File: src/rtl/wb_trace_pkg.sv
// Shared types for the writeback trace unit: FSM encodings, entry field offsets, drop counter width.
// Entry layout, MSB to LSB: {stamp, reg, data}.
package wb_trace_pkg;

    typedef enum logic [1:0] {
        ST_IDLE   = 2'd0,
        ST_RUN    = 2'd1,
        ST_FROZEN = 2'd2
    } trace_state_e;

    localparam int DROPS_WIDTH = 16;
    localparam int DATA_LSB    = 0;

    function automatic int reg_lsb(input int data_w);
        return DATA_LSB + data_w;
    endfunction

    function automatic int stamp_lsb(input int data_w, input int reg_w);
        return reg_lsb(data_w) + reg_w;
    endfunction

endpackage

File: src/rtl/trace_fifo_ram.sv
// DEPTH x WIDTH trace storage, one write port and a registered read port (data 1 cycle after rd_en_i).
// No backpressure: the owner guarantees address legality. Read of the slot being written returns old data.
module trace_fifo_ram #(
    parameter int WIDTH = 53,
    parameter int DEPTH = 16
) (
    input  logic                     clock_i,
    input  logic                     reset_i,
    input  logic                     wr_en_i,
    input  logic [$clog2(DEPTH)-1:0] wr_addr_i,
    input  logic [WIDTH-1:0]         wr_data_i,
    input  logic                     rd_en_i,
    input  logic [$clog2(DEPTH)-1:0] rd_addr_i,
    output logic [WIDTH-1:0]         rd_data_o
);

    logic [WIDTH-1:0] mem_q [DEPTH];
    logic [WIDTH-1:0] rd_data_q;

    always_ff @(posedge clock_i) begin
        if (wr_en_i) begin
            mem_q[wr_addr_i] <= wr_data_i;
        end
    end

    always_ff @(posedge clock_i) begin
        if (reset_i) begin
            rd_data_q <= '0;
        end else if (rd_en_i) begin
            rd_data_q <= mem_q[rd_addr_i];
        end
    end

    assign rd_data_o = rd_data_q;

endmodule

File: src/rtl/wb_trace_buffer.sv
// Writeback trace: stamps committed register writes into a FIFO with arm/trigger/freeze; pop data 1 cycle after rd_en_i.
// Full FIFO drops the new entry, or overwrites the oldest when WB_TRACE_WRAP_EN is defined; drops counted either way.
module wb_trace_buffer
    import wb_trace_pkg::*;
#(
    parameter int DATA_WIDTH     = 32,
    parameter int REG_ADDR_WIDTH = 5,
    parameter int DEPTH          = 16,
    parameter int CYCLE_WIDTH    = 16
) (
    input  logic                                           clock_i,
    input  logic                                           reset_i,
    input  logic                                           wb_en_i,
    input  logic [REG_ADDR_WIDTH-1:0]                      wb_reg_i,
    input  logic [DATA_WIDTH-1:0]                          wb_data_i,
    input  logic                                           arm_i,
    input  logic                                           trig_en_i,
    input  logic [REG_ADDR_WIDTH-1:0]                      trig_reg_i,
    input  logic [DATA_WIDTH-1:0]                          trig_data_i,
    input  logic                                           rd_en_i,
    output logic                                           rd_valid_o,
    output logic [CYCLE_WIDTH+REG_ADDR_WIDTH+DATA_WIDTH-1:0] rd_entry_o,
    output logic [$clog2(DEPTH):0]                         count_o,
    output logic                                           empty_o,
    output logic                                           full_o,
    output logic [1:0]                                     state_o,
    output logic [DROPS_WIDTH-1:0]                         drops_o
);

    localparam int PW      = $clog2(DEPTH);
    localparam int CNTW    = PW + 1;
    localparam int ENTRY_W = stamp_lsb(DATA_WIDTH, REG_ADDR_WIDTH) + CYCLE_WIDTH;

    trace_state_e            state_q;
    logic [PW-1:0]           wr_ptr_q, wr_ptr_d, rd_ptr_q, rd_ptr_d;
    logic [CNTW-1:0]         count_q, count_d;
    logic [CYCLE_WIDTH-1:0]  stamp_q, stamp_d;
    logic [DROPS_WIDTH-1:0]  drops_q, drops_d;
    logic                    rd_valid_q;
    logic                    empty, full, capture, do_pop, do_write, overwrite, lost, trig_hit;
    logic [ENTRY_W-1:0]      wr_entry;

    assign empty    = (count_q == '0);
    assign full     = (count_q == CNTW'(DEPTH));
    // arm discards anything happening in the same cycle, capture and pop alike
    assign capture  = wb_en_i && (wb_reg_i != '0) && (state_q == ST_RUN) && !arm_i;
    assign do_pop   = rd_en_i && !empty && !arm_i;
    assign lost     = capture && full && !do_pop;
    assign trig_hit = capture && trig_en_i && (wb_reg_i == trig_reg_i) && (wb_data_i == trig_data_i);
    assign wr_entry = {stamp_q, wb_reg_i, wb_data_i};

`ifdef WB_TRACE_WRAP_EN
    assign do_write  = capture;
    assign overwrite = lost;
`else
    assign do_write  = capture && !lost;
    assign overwrite = 1'b0;
`endif

    always_comb begin
        wr_ptr_d = wr_ptr_q;
        rd_ptr_d = rd_ptr_q;
        count_d  = count_q;
        stamp_d  = stamp_q;
        drops_d  = drops_q;
        if (arm_i) begin
            wr_ptr_d = '0;
            rd_ptr_d = '0;
            count_d  = '0;
            stamp_d  = '0;
            drops_d  = '0;
        end else begin
            if (state_q == ST_RUN) stamp_d = stamp_q + CYCLE_WIDTH'(1);
            if (do_write) wr_ptr_d = wr_ptr_q + PW'(1);
            if (do_pop || overwrite) rd_ptr_d = rd_ptr_q + PW'(1);
            // an overwrite retires the oldest entry, so occupancy is unchanged
            if (do_write && !overwrite && !do_pop) count_d = count_q + CNTW'(1);
            else if (do_pop && !do_write) count_d = count_q - CNTW'(1);
            if (lost && (drops_q != '1)) drops_d = drops_q + DROPS_WIDTH'(1);
        end
    end

    always_ff @(posedge clock_i) begin
        if (reset_i) begin
            state_q    <= ST_IDLE;
            wr_ptr_q   <= '0;
            rd_ptr_q   <= '0;
            count_q    <= '0;
            stamp_q    <= '0;
            drops_q    <= '0;
            rd_valid_q <= 1'b0;
        end else begin
            wr_ptr_q   <= wr_ptr_d;
            rd_ptr_q   <= rd_ptr_d;
            count_q    <= count_d;
            stamp_q    <= stamp_d;
            drops_q    <= drops_d;
            rd_valid_q <= do_pop;
            if (arm_i) begin
                state_q <= ST_RUN;
            end else if (trig_hit) begin
                state_q <= ST_FROZEN;
            end
        end
    end

    trace_fifo_ram #(
        .WIDTH (ENTRY_W),
        .DEPTH (DEPTH)
    ) u_ram (
        .clock_i   (clock_i),
        .reset_i   (reset_i),
        .wr_en_i   (do_write),
        .wr_addr_i (wr_ptr_q),
        .wr_data_i (wr_entry),
        .rd_en_i   (do_pop),
        .rd_addr_i (rd_ptr_q),
        .rd_data_o (rd_entry_o)
    );

    assign rd_valid_o = rd_valid_q;
    assign count_o    = count_q;
    assign empty_o    = empty;
    assign full_o     = full;
    assign state_o    = state_q;
    assign drops_o    = drops_q;

endmodule

File: config.mk
export PLATFORM = ihp-sg13g2
export DESIGN_NAME = wb_trace_buffer
export DESIGN_NICKNAME = d
export VERILOG_FILES = /design/src/rtl/wb_trace_pkg.sv /design/src/rtl/trace_fifo_ram.sv /design/src/rtl/wb_trace_buffer.sv
export SDC_FILE = /design/constraint.sdc
export NUM_CORES = 1
export LEC_CHECK = 0
export BUFFER_PORTS_ARGS = -buffer_cell sg13g2_buf_4
export CAP_MARGIN = 20
export CORE_ASPECT_RATIO = 1.5
export CORE_MARGIN = 20
export CORE_UTILIZATION = 35
export DETAILED_ROUTE_END_ITERATION = 16
export PLACE_DENSITY = 0.64
export SETUP_SLACK_MARGIN = 0.1
export SKIP_CTS_REPAIR_TIMING = 1
export SLEW_MARGIN = 5
export SYNTH_ARGS = -nofsm -noshare
export SYNTH_HDL_FRONTEND = slang
export SYNTH_SLANG_ARGS = --single-unit
File: constraint.sdc
create_clock -name clock_i -period 1.4 [get_ports clock_i]
set_input_delay 0.07 -clock clock_i [delete_from_list [all_inputs] [get_ports clock_i]]
set_output_delay 0.07 -clock clock_i [all_outputs]
set_load 0.02 [all_outputs]
==> flow_metrics.py, run 1 <==
metrics = {
    "floorplanning": {
        "core_mm2": 0.236,
        "io_pins": 159,
        "num_rows": 157,
        "taps": 0,
        "dieArea_mm2": 0.280,
        "die-width_um": 439,
        "die_y_um": 638,
        "start_util": 0.353,
    },
    "timing": {
        "max_slew_margin": 0.838,
        "maxSlewViolCount": 0,
        "finClkSkew_ns": 0.0246,
        "setup_viol": 808,
        "hold_viol_final": 0,
        "fin_crit_sh": 1.16,
        "postLayoutSetupSlackWorst_ns": -0.220,
        "drv_fanout": 1,
        "rsz0062_at_grt": "yes",
        "worstMarginPinSlew_ns": 0.405,
        "max_clock_freq_mhz": 617,
        "fin_crit_ns": 1.62,
    },
    "placed_design": {
        "dp_hpwl_mm": 134,
        "dpl_cell_area_mm2": 0.0957,
        "globalplace.congestion": 0.463,
        "portBuffers": 158,
    },
    "critical_path": {
        "crit_chain": "nor2b_2 > buf_2 > nand2_2 > or4_1 > buf_8 > nor2_2 > buf_8 > buf_2 > buf_8 > mux2_1",
        "cp.required_ns": 1.69,
        "cpMostUsedCell": "buf_8",
        "reg2reg_from": "state_o[0]",
        "crit_start": "state_o[0]",
        "cp_slowest_cell": "or4_1",
        "start_kind": "flop",
        "crit_type": "reg2reg",
        "crit_fanout": 6,
        "endpoint_kind": "flop",
        "critPathArrivalTime_ns": 1.91,
        "critical_path.max_stage_delay_ns": 0.30,
    },
    "cts": {
        "ctsRootBufferMaster": "buf_16",
        "cts_buffers": 168,
        "htree_levels": 5,
        "cts.sink_count": 949,
        "tritoncts": "built",
        "clockBufferDepth": 4,
        "worstSkewPairLatency_ns": 0.42,
        "path_clk_slew_ns": 0.02,
    },
    "global_route": {
        "grt_pass1_wl_mm": 254,
        "antenna_found_initial": 1,
        "grt_pass1_vias": 30700,
        "grt_max_degree": 17,
        "track_usage": 0.0803,
        "grt.overflow.total": 0,
    },
    "status": {
        "violations": "fanout limit, setup timing",
        "outcome": "complete, but fails checks",
    },
    "routing": {
        "routed_wl_mm": 179,
        "firstDrtPassIters": 5,
        "drt_iter0_drc": 1652,
        "wire_per_inst_um": 35.9,
        "drc": 0,
        "avgViaCountPerCell": 5.98,
        "vias": 29900,
        "ant_nets": 0,
    },
    "yosys": {
        "synthFlopType": "dfrbpq_1",
        "netlist.area_leader.share": 0.557,
        "synth.area.top_cells": "dfrbpq_1 56%, mux2_1 19%, mux4_1 7.1%",
        "syn_area_per_cell_um2": 25.6,
        "synth_cell_types": 40,
        "syn_inst": 3260,
        "synth_area_mm2": 0.0834,
        "yosysMostFrequentCell": "dfrbpq_1",
        "ys_seq_area_frac": 0.557,
        "synth_commonest_cells": "949 x dfrbpq_1, 861 x mux2_1, 156 x mux4_1",
        "synth_largest_area_cell": "dfrbpq_1",
        "yosys_warnings": 1,
        "ys_ff_latch": 949,
    },
    "finish": {
        "nFillCells": 12800,
        "area_growth_pct": 31.3,
        "final_net_count": 5063,
        "register_area_mm2": 0.0465,
        "design_area_mm2": 0.109,
        "drive_gt1_frac": 0.166,
        "multiInputGateArea_mm2": 0.0307,
    },
    "job": {
        "cap_violations": 0,
    },
    "hold_path": {
        "hp-class": "in2reg",
        "hp-start": "trig_data_i[3]",
    },
    "power": {
        "p_leak_nw": 8930,
        "powerDensity_mw_per_mm2": 609,
        "ir_drop_mv": 19.0,
        "power_mw": 66.7,
    },
}
placed cells by master, fill, tap and decap left out, types with 7 or more instances in the layout:
cell type / count
a21o_1: 17
a21oi_1: 51
a21oi_2: 16
a221oi_1: 56
a22oi_1: 63
and2_1: 15
buf_1: 357
buf_16: 316
buf_2: 65
buf_4: 196
buf_8: 179
dfrbpq_1: 940
dfrbpq_2: 9
dlygate4sd3_1: 40
inv_1: 33
mux2_1: 861
mux4_1: 156
nand2_1: 47
nand2b_1: 125
nand3_1: 87
nand3b_1: 7
nand4_1: 33
nor2_1: 71
nor2_2: 21
nor2b_1: 34
nor3_1: 11
nor4_1: 31
o21ai_1: 107
or3_1: 7
tiehi: 949
xnor2_1: 19
xor2_1: 28
final cells by class:
class,count,share of cell area
tie cells,949,0.0629
clock buffers,178,0.0735
diodes,1,0.0000497
inverters,34,0.00171
multi-input cells,1906,0.280
repair buffers,975,0.157
flip-flops and latches,949,0.425
metal layers:
metal   wire, um  part of all wire  vias to the layer above  track usage
Metal1         -                 -                    15300            -
Metal2     99900              0.56                    14000        0.202
Metal3     75500              0.42                      566        0.124
Metal4      3980             0.022                        4      0.00153
Metal5        11          0.000061                        -            0
cells by family after synthesis:
logic type / synth area share
mux: 0.259
flops: 0.557
simple gates: 0.0592
buf+inv: 0.0770
compound gates: 0.0395
xor+xnor: 0.00818
other cells: 0.0000870
worst paths after layout:
check / endpoint / cells past startpoint / slack, ns
worst max-delay path: u_ram.mem_q[10][29] / 10 / -0.22
worst min-delay path: state_o[0] / 5 / 0.08
worst max register to register: u_ram.mem_q[10][29] / 10 / -0.22
worst min register to register: u_ram.rd_data_o[48] / 2 / 0.30
where the power goes:
group | total, mW | internal [mW] | switching [mW]
combinational | 1.97 | 0.904 | 1.06
clock | 27.3 | 18.4 | 8.81
sequential | 37.4 | 37.3 | 0.165
registers in the layout, summed over array words and instances (netlist names):
| name | flops |
|---|---|
| wr_ptr_q | 4 |
| count_o | 5 |
| rd_ptr_q | 4 |
| drops_o | 16 |
| u_ram.mem_q | 848 |
| state_o | 2 |
| rd_valid_o | 1 |
| stamp_q | 16 |
| u_ram.rd_data_o | 53 |
per-stage QoR:
| stage | cells | util | setup WS, ns | hold WS (ns) | setup TNS [ns] |
|---|---|---|---|---|---|
| after floorplan | 4208 | - | -0.0663 | 0.262 | -4.15 |
| after global placement | 4637 | 0.405 | -0.310 | 0.274 | -111.48 |
| after detailed placement | 4637 | 0.405 | -0.274 | 0.275 | -91.80 |
| after CTS | 4815 | 0.439 | -0.255 | -0.258 | -69.58 |
| after global routing | 4991 | 0.463 | -0.246 | 0.00279 | -120.04 |
| final | 4992 | 0.463 | -0.220 | 0.0756 | -64.60 |
critical path, delay by kind of cell, from the launching register on:
kind / cells / cell delay (ns)
buf+inv: 5 / 0.57
flops: 1 / 0.18
simple gates: 4 / 0.60
mux: 1 / 0.15
No activity file was read; power rests on OpenSTA's default activity.
==> inputs of run 2 (changes only) <==
clock period = 1.37 ns   (was 1.4 ns; I/O delays follow)
==> flow_metrics.py, run 2 (synthesis gave the netlist of run 1 again) <==
metrics = {
    "finish": {
        "largest_reg_flops": 848,
        "drive_gt1_frac": 0.167,
        "mostFrequentLayoutCells": "949 x tiehi, 935 x dfrbpq_1, 861 x mux2_1",
        "final_cells": 4915,
        "design_area_mm2": 0.107,
        "final_common_cell": "tiehi",
        "area_growth_pct": 28.3,
        "final_net_count": 4986,
        "regMostFlops": "u_ram.mem_q",
    },
    "routing": {
        "avgViaCountPerCell": 5.94,
        "vias": 29200,
        "drc": 0,
        "wire_per_inst_um": 36.4,
        "drt_iter0_drc": 1542,
        "routed_wl_mm": 179,
        "ant_nets": 0,
        "firstDrtPassIters": 4,
    },
    "global_route": {
        "grt.overflow.total": 0,
        "grt_pass1_wl_mm": 254,
        "track_usage": 0.0806,
        "grt_max_degree": 17,
        "grt_pass1_vias": 30500,
        "antenna_found_initial": 3,
    },
    "job": {
        "cap_violations": 0,
    },
    "status": {
        "outcome": "complete, but fails checks",
        "violations": "fanout limit, setup timing",
    },
    "placed_design": {
        "placedCellCount": 4625,
        "globalplace.congestion": 0.462,
        "dp_hpwl_mm": 133,
        "portBuffers": 158,
        "dpl_cell_area_mm2": 0.0954,
    },
    "floorplanning": {
        "start_util": 0.353,
        "taps": 0,
        "die_y_um": 638,
        "dieArea_mm2": 0.280,
        "die-width_um": 439,
        "num_rows": 157,
        "core_mm2": 0.236,
        "io_pins": 159,
    },
    "power": {
        "power_mw": 68.1,
        "ir_drop_mv": 17.3,
        "powerDensity_mw_per_mm2": 636,
        "p_leak_nw": 9000,
    },
    "cts": {
        "tritoncts": "built",
        "htree_levels": 5,
        "cts_buffers": 168,
        "ctsRootBufferMaster": "buf_16",
        "cts.sink_count": 949,
        "worstSkewPairLatency_ns": 0.43,
        "path_clk_slew_ns": 0.02,
        "clockBufferDepth": 4,
    },
    "timing": {
        "drv_fanout": 2,
        "fin_crit_sh": 1.11,
        "setup_viol": 750,
        "hold_viol_final": 0,
        "max_clock_freq_mhz": 659,
        "maxSlewViolCount": 0,
        "max_slew_margin": 0.841,
        "fin_crit_ns": 1.52,
        "postLayoutSetupSlackWorst_ns": -0.147,
        "finClkSkew_ns": 0.0314,
        "worstMarginPinSlew_ns": 0.398,
        "rsz0062_at_grt": "yes",
    },
    "critical_path": {
        "cp.required_ns": 1.68,
        "start_kind": "flop",
        "rrSetupSlack_ns": -0.15,
        "critPathArrivalTime_ns": 1.83,
        "crit_type": "reg2reg",
        "endpoint_kind": "flop",
        "crit_fanout": 8,
    },
    "hold_path": {
        "hp-class": "in2reg",
    },
}
-- run 2: cell count changes in the layout (fill, tap and decap cells not counted), moves of 2 or more --
cell           before  now
buf_1             357  306
dfrbpq_1          940  935
a21oi_2            16   38
dlygate4sd3_1      40   44
a21oi_1            51   29
buf_16            316  256
dfrbpq_2            9   14
buf_2              65   83
nand2_1            47   49
nand2_2             2    0
buf_8             179  191
-- run 2: per-stage QoR --
step | hold slack (ns) | setup TNS (ns) | utilization | worst slack, ns
after floorplan | 0.256 | -7.21 | - | -0.0963
after global placement | 0.276 | -67.52 | 0.403 | -0.221
after detailed placement | 0.280 | -61.15 | 0.404 | -0.280
after CTS | -0.264 | -64.82 | 0.438 | -0.294
after global routing | 0.00252 | -109.95 | 0.453 | -0.226
final | 0.0536 | -45.14 | 0.453 | -0.147
-- run 2: layout make-up --
| class | count | area [um2] |
|---|---|---|
| fill | 13000 | 129000 |
| sequential | 949 | 46500 |
| multi-input combinational | 1906 | 30800 |
| timing repair buffer | 898 | 14600 |
| clock buffer | 178 | 8050 |
| tie | 949 | 6890 |
| inverter | 34 | 187 |
| antenna | 1 | 5.44 |
-- run 2: critical path, cell delays in order (launching register included) --
cell and delay (ns):
dfrbpq_2 0.20, or4_1 0.23, buf_2 0.09, o21ai_1 0.14
buf_8 0.14, nor2_2 0.05, buf_8 0.09, buf_16 0.08
buf_16 0.07, buf_16 0.08, a221oi_1 0.14, a21o_1 0.11
-- run 2: power breakdown --
group	total, mW	switching, mW	internal (mW)
sequential	38.3	0.174	38.1
combinational	2.02	1.09	0.933
clock	27.8	8.97	18.8
total	68.1	10.2	57.9
-- run 2: path summary, 6_finish.rpt --
kind,cells past startpoint,from,to
worst min-delay path,3,wb_reg_i[0],u_ram.mem_q[5][32]
worst max-delay path,11,count_o[1],u_ram.rd_data_o[28]
worst min register to register,2,u_ram.rd_data_o[51],u_ram.rd_data_o[51]
worst max register to register,11,count_o[1],u_ram.rd_data_o[28]
-- run 2: per-layer routing --
layer / share of wire / up-vias / wire length [um] / global-route usage
Metal3: 0.43 / 422 / 76800 / 0.126
Metal1: - / 15100 / - / -
Metal5: 0 / - / 0 / 0
Metal2: 0.55 / 13700 / 98600 / 0.202
Metal4: 0.020 / 0 / 3570 / 0.00108
==> inputs of run 3 (changes only) <==
BUFFER_PORTS_ARGS = default   (was -buffer_cell sg13g2_buf_4)
DONT_BUFFER_PORTS = 1   (was default)
PLACE_DENSITY = 0.63   (was 0.64)
SLEW_MARGIN = 20   (was 5)
==> flow_metrics.py, run 3 (synthesis gave the netlist of run 1 again) <==
metrics = {
    "status": {
        "outcome": "complete, but fails checks",
        "violations": "hold timing, fanout limit, setup timing",
    },
    "floorplanning": {
        "taps": 0,
        "start_util": 0.353,
        "core_mm2": 0.236,
        "dieArea_mm2": 0.280,
        "num_rows": 157,
        "die_y_um": 638,
        "io_pins": 159,
        "die-width_um": 439,
    },
    "critical_path": {
        "crit_start": "state_o[0]",
        "cp.required_ns": 1.67,
        "reg2regPathDepth": 10,
        "crit_type": "reg2reg",
        "critPathArrivalTime_ns": 1.88,
        "crit_end": "u_ram.mem_q[14][5]",
        "endpoint_kind": "flop",
        "rrSetupSlack_ns": -0.21,
        "reg2reg_from": "state_o[0]",
        "r2r_end": "u_ram.mem_q[14][5]",
        "start_kind": "flop",
        "crit_fanout": 7,
    },
    "job": {
        "cap_violations": 0,
    },
    "global_route": {
        "grt_pass1_wl_mm": 251,
        "grt_pass1_vias": 29600,
        "track_usage": 0.0800,
        "antenna_found_initial": 5,
        "grt_max_degree": 41,
        "grt.overflow.total": 0,
    },
    "power": {
        "p_sw_mw": 10.2,
        "clock_power_share": 0.411,
        "ir_drop_mv": 23.3,
        "p_leak_nw": 9110,
        "powerDensity_mw_per_mm2": 645,
        "seqPwrFrac": 0.565,
        "combPwrFrac": 0.024,
        "p_int_mw": 57.6,
        "switching_share": 0.150,
    },
    "timing": {
        "max_clock_freq_mhz": 631,
        "hold_ws_ns": -0.206,
        "maxSlewViolCount": 0,
        "hold_viol_final": 48,
        "drv_fanout": 36,
        "setup_viol": 872,
        "finClkSkew_ns": 0.0201,
        "worstMarginPinSlew_ns": 0.616,
        "fin_crit_sh": 1.16,
        "postLayoutSetupSlackWorst_ns": -0.215,
        "fin_crit_ns": 1.58,
        "rsz0062_at_grt": "yes",
        "max_slew_margin": 0.754,
        "fin_setup_tns_ns": -73.90,
    },
    "routing": {
        "drt_iter0_drc": 1490,
        "avgViaCountPerCell": 6.07,
        "firstDrtPassIters": 5,
        "vias": 28700,
        "wire_per_inst_um": 38.0,
        "drc": 0,
        "routed_wl_mm": 180,
        "ant_nets": 0,
    },
    "finish": {
        "design_area_mm2": 0.105,
        "utilization": 0.445,
        "largest_reg_flops": 848,
        "register_area_mm2": 0.0465,
        "final_common_cell": "tiehi",
        "nFillCells": 13000,
        "multiInputGateArea_mm2": 0.0307,
        "regMostFlops": "u_ram.mem_q",
        "final_net_count": 4780,
        "area_growth_pct": 26.2,
        "mostFrequentLayoutCells": "949 x tiehi, 935 x dfrbpq_1, 861 x mux2_1",
        "drive_gt1_frac": 0.141,
    },
    "cts": {
        "tritoncts": "built",
        "clockBufferDepth": 4,
        "cts_buffers": 168,
        "htree_levels": 5,
        "cts.sink_count": 949,
        "worstSkewPairLatency_ns": 0.43,
        "ctsRootBufferMaster": "buf_16",
        "path_clk_slew_ns": 0.03,
    },
    "placed_design": {
        "dpl_cell_area_mm2": 0.0924,
        "dp_hpwl_mm": 131,
        "preCtsSetupSlack_ns": -0.245,
        "globalplace.congestion": 0.466,
        "portBuffers": 0,
    },
    "hold_path": {
        "hp-class": "in2reg",
    },
}
-- run 3: worst min-delay path by stage --
stage | start | end | slack [ns] | cells past startpoint
after detailed placement | reset_i | u_ram.rd_data_o[14] | 0.20 | 1
after global placement | reset_i | u_ram.rd_data_o[14] | 0.19 | 1
after floorplan | drops_o[0] | drops_o[0] | 0.26 | 0
final | wb_data_i[15] | u_ram.mem_q[3][15] | -0.21 | 1
after global routing | wb_reg_i[3] | u_ram.mem_q[2][35] | -0.27 | 1
after CTS | wb_data_i[1] | u_ram.mem_q[9][1] | -0.35 | 1
-- run 3: critical path, stage by stage (launching register included) --
cell	delay (ns)
dfrbpq_2	0.18
nor2b_2	0.11
buf_1	0.09
nand2_2	0.05
or4_1	0.29
buf_8	0.12
nor2_2	0.12
buf_1	0.12
buf_4	0.14
buf_8	0.10
mux2_1	0.16
-- run 3: layer usage --
layer	vias up	part of all wire	wire length, um	GRT usage
Metal1	14700	-	-	-
Metal2	13400	0.57	102000	0.204
Metal3	539	0.41	74000	0.122
Metal4	12	0.020	3670	0.00111
Metal5	-	0.00056	100	0
-- run 3: final cells by class --
class | count | area share
flip-flops and latches | 949 | 0.442
repair buffers | 692 | 0.122
diodes | 15 | 0.000776
tie cells | 949 | 0.0654
clock buffers | 178 | 0.0765
inverters | 34 | 0.00178
multi-input cells | 1906 | 0.291
-- run 3: stage by stage --
step / cells / total power [mW]
2_1_floorplan: 4208 / 39.7
3_3_place_gp: 4379 / 39.9
3_5_place_dp: 4379 / 39.9
4_1_cts: 4557 / 67.7
5_1_grt: 4719 / 69.3
6_report: 4723 / 67.9
-- run 3: power by group through the flow --
| stage | Clock (mW) | Combinational (mW) | Sequential [mW] |
|---|---|---|---|
| CTS | 28.1 | 1.28 | 38.3 |
| floorplan | 0 | 1.17 | 38.5 |
| finish | 27.9 | 1.63 | 38.3 |
| global route | 29.1 | 1.80 | 38.4 |
| detailed placement | 0 | 1.27 | 38.6 |
| global placement | 0 | 1.26 | 38.6 |
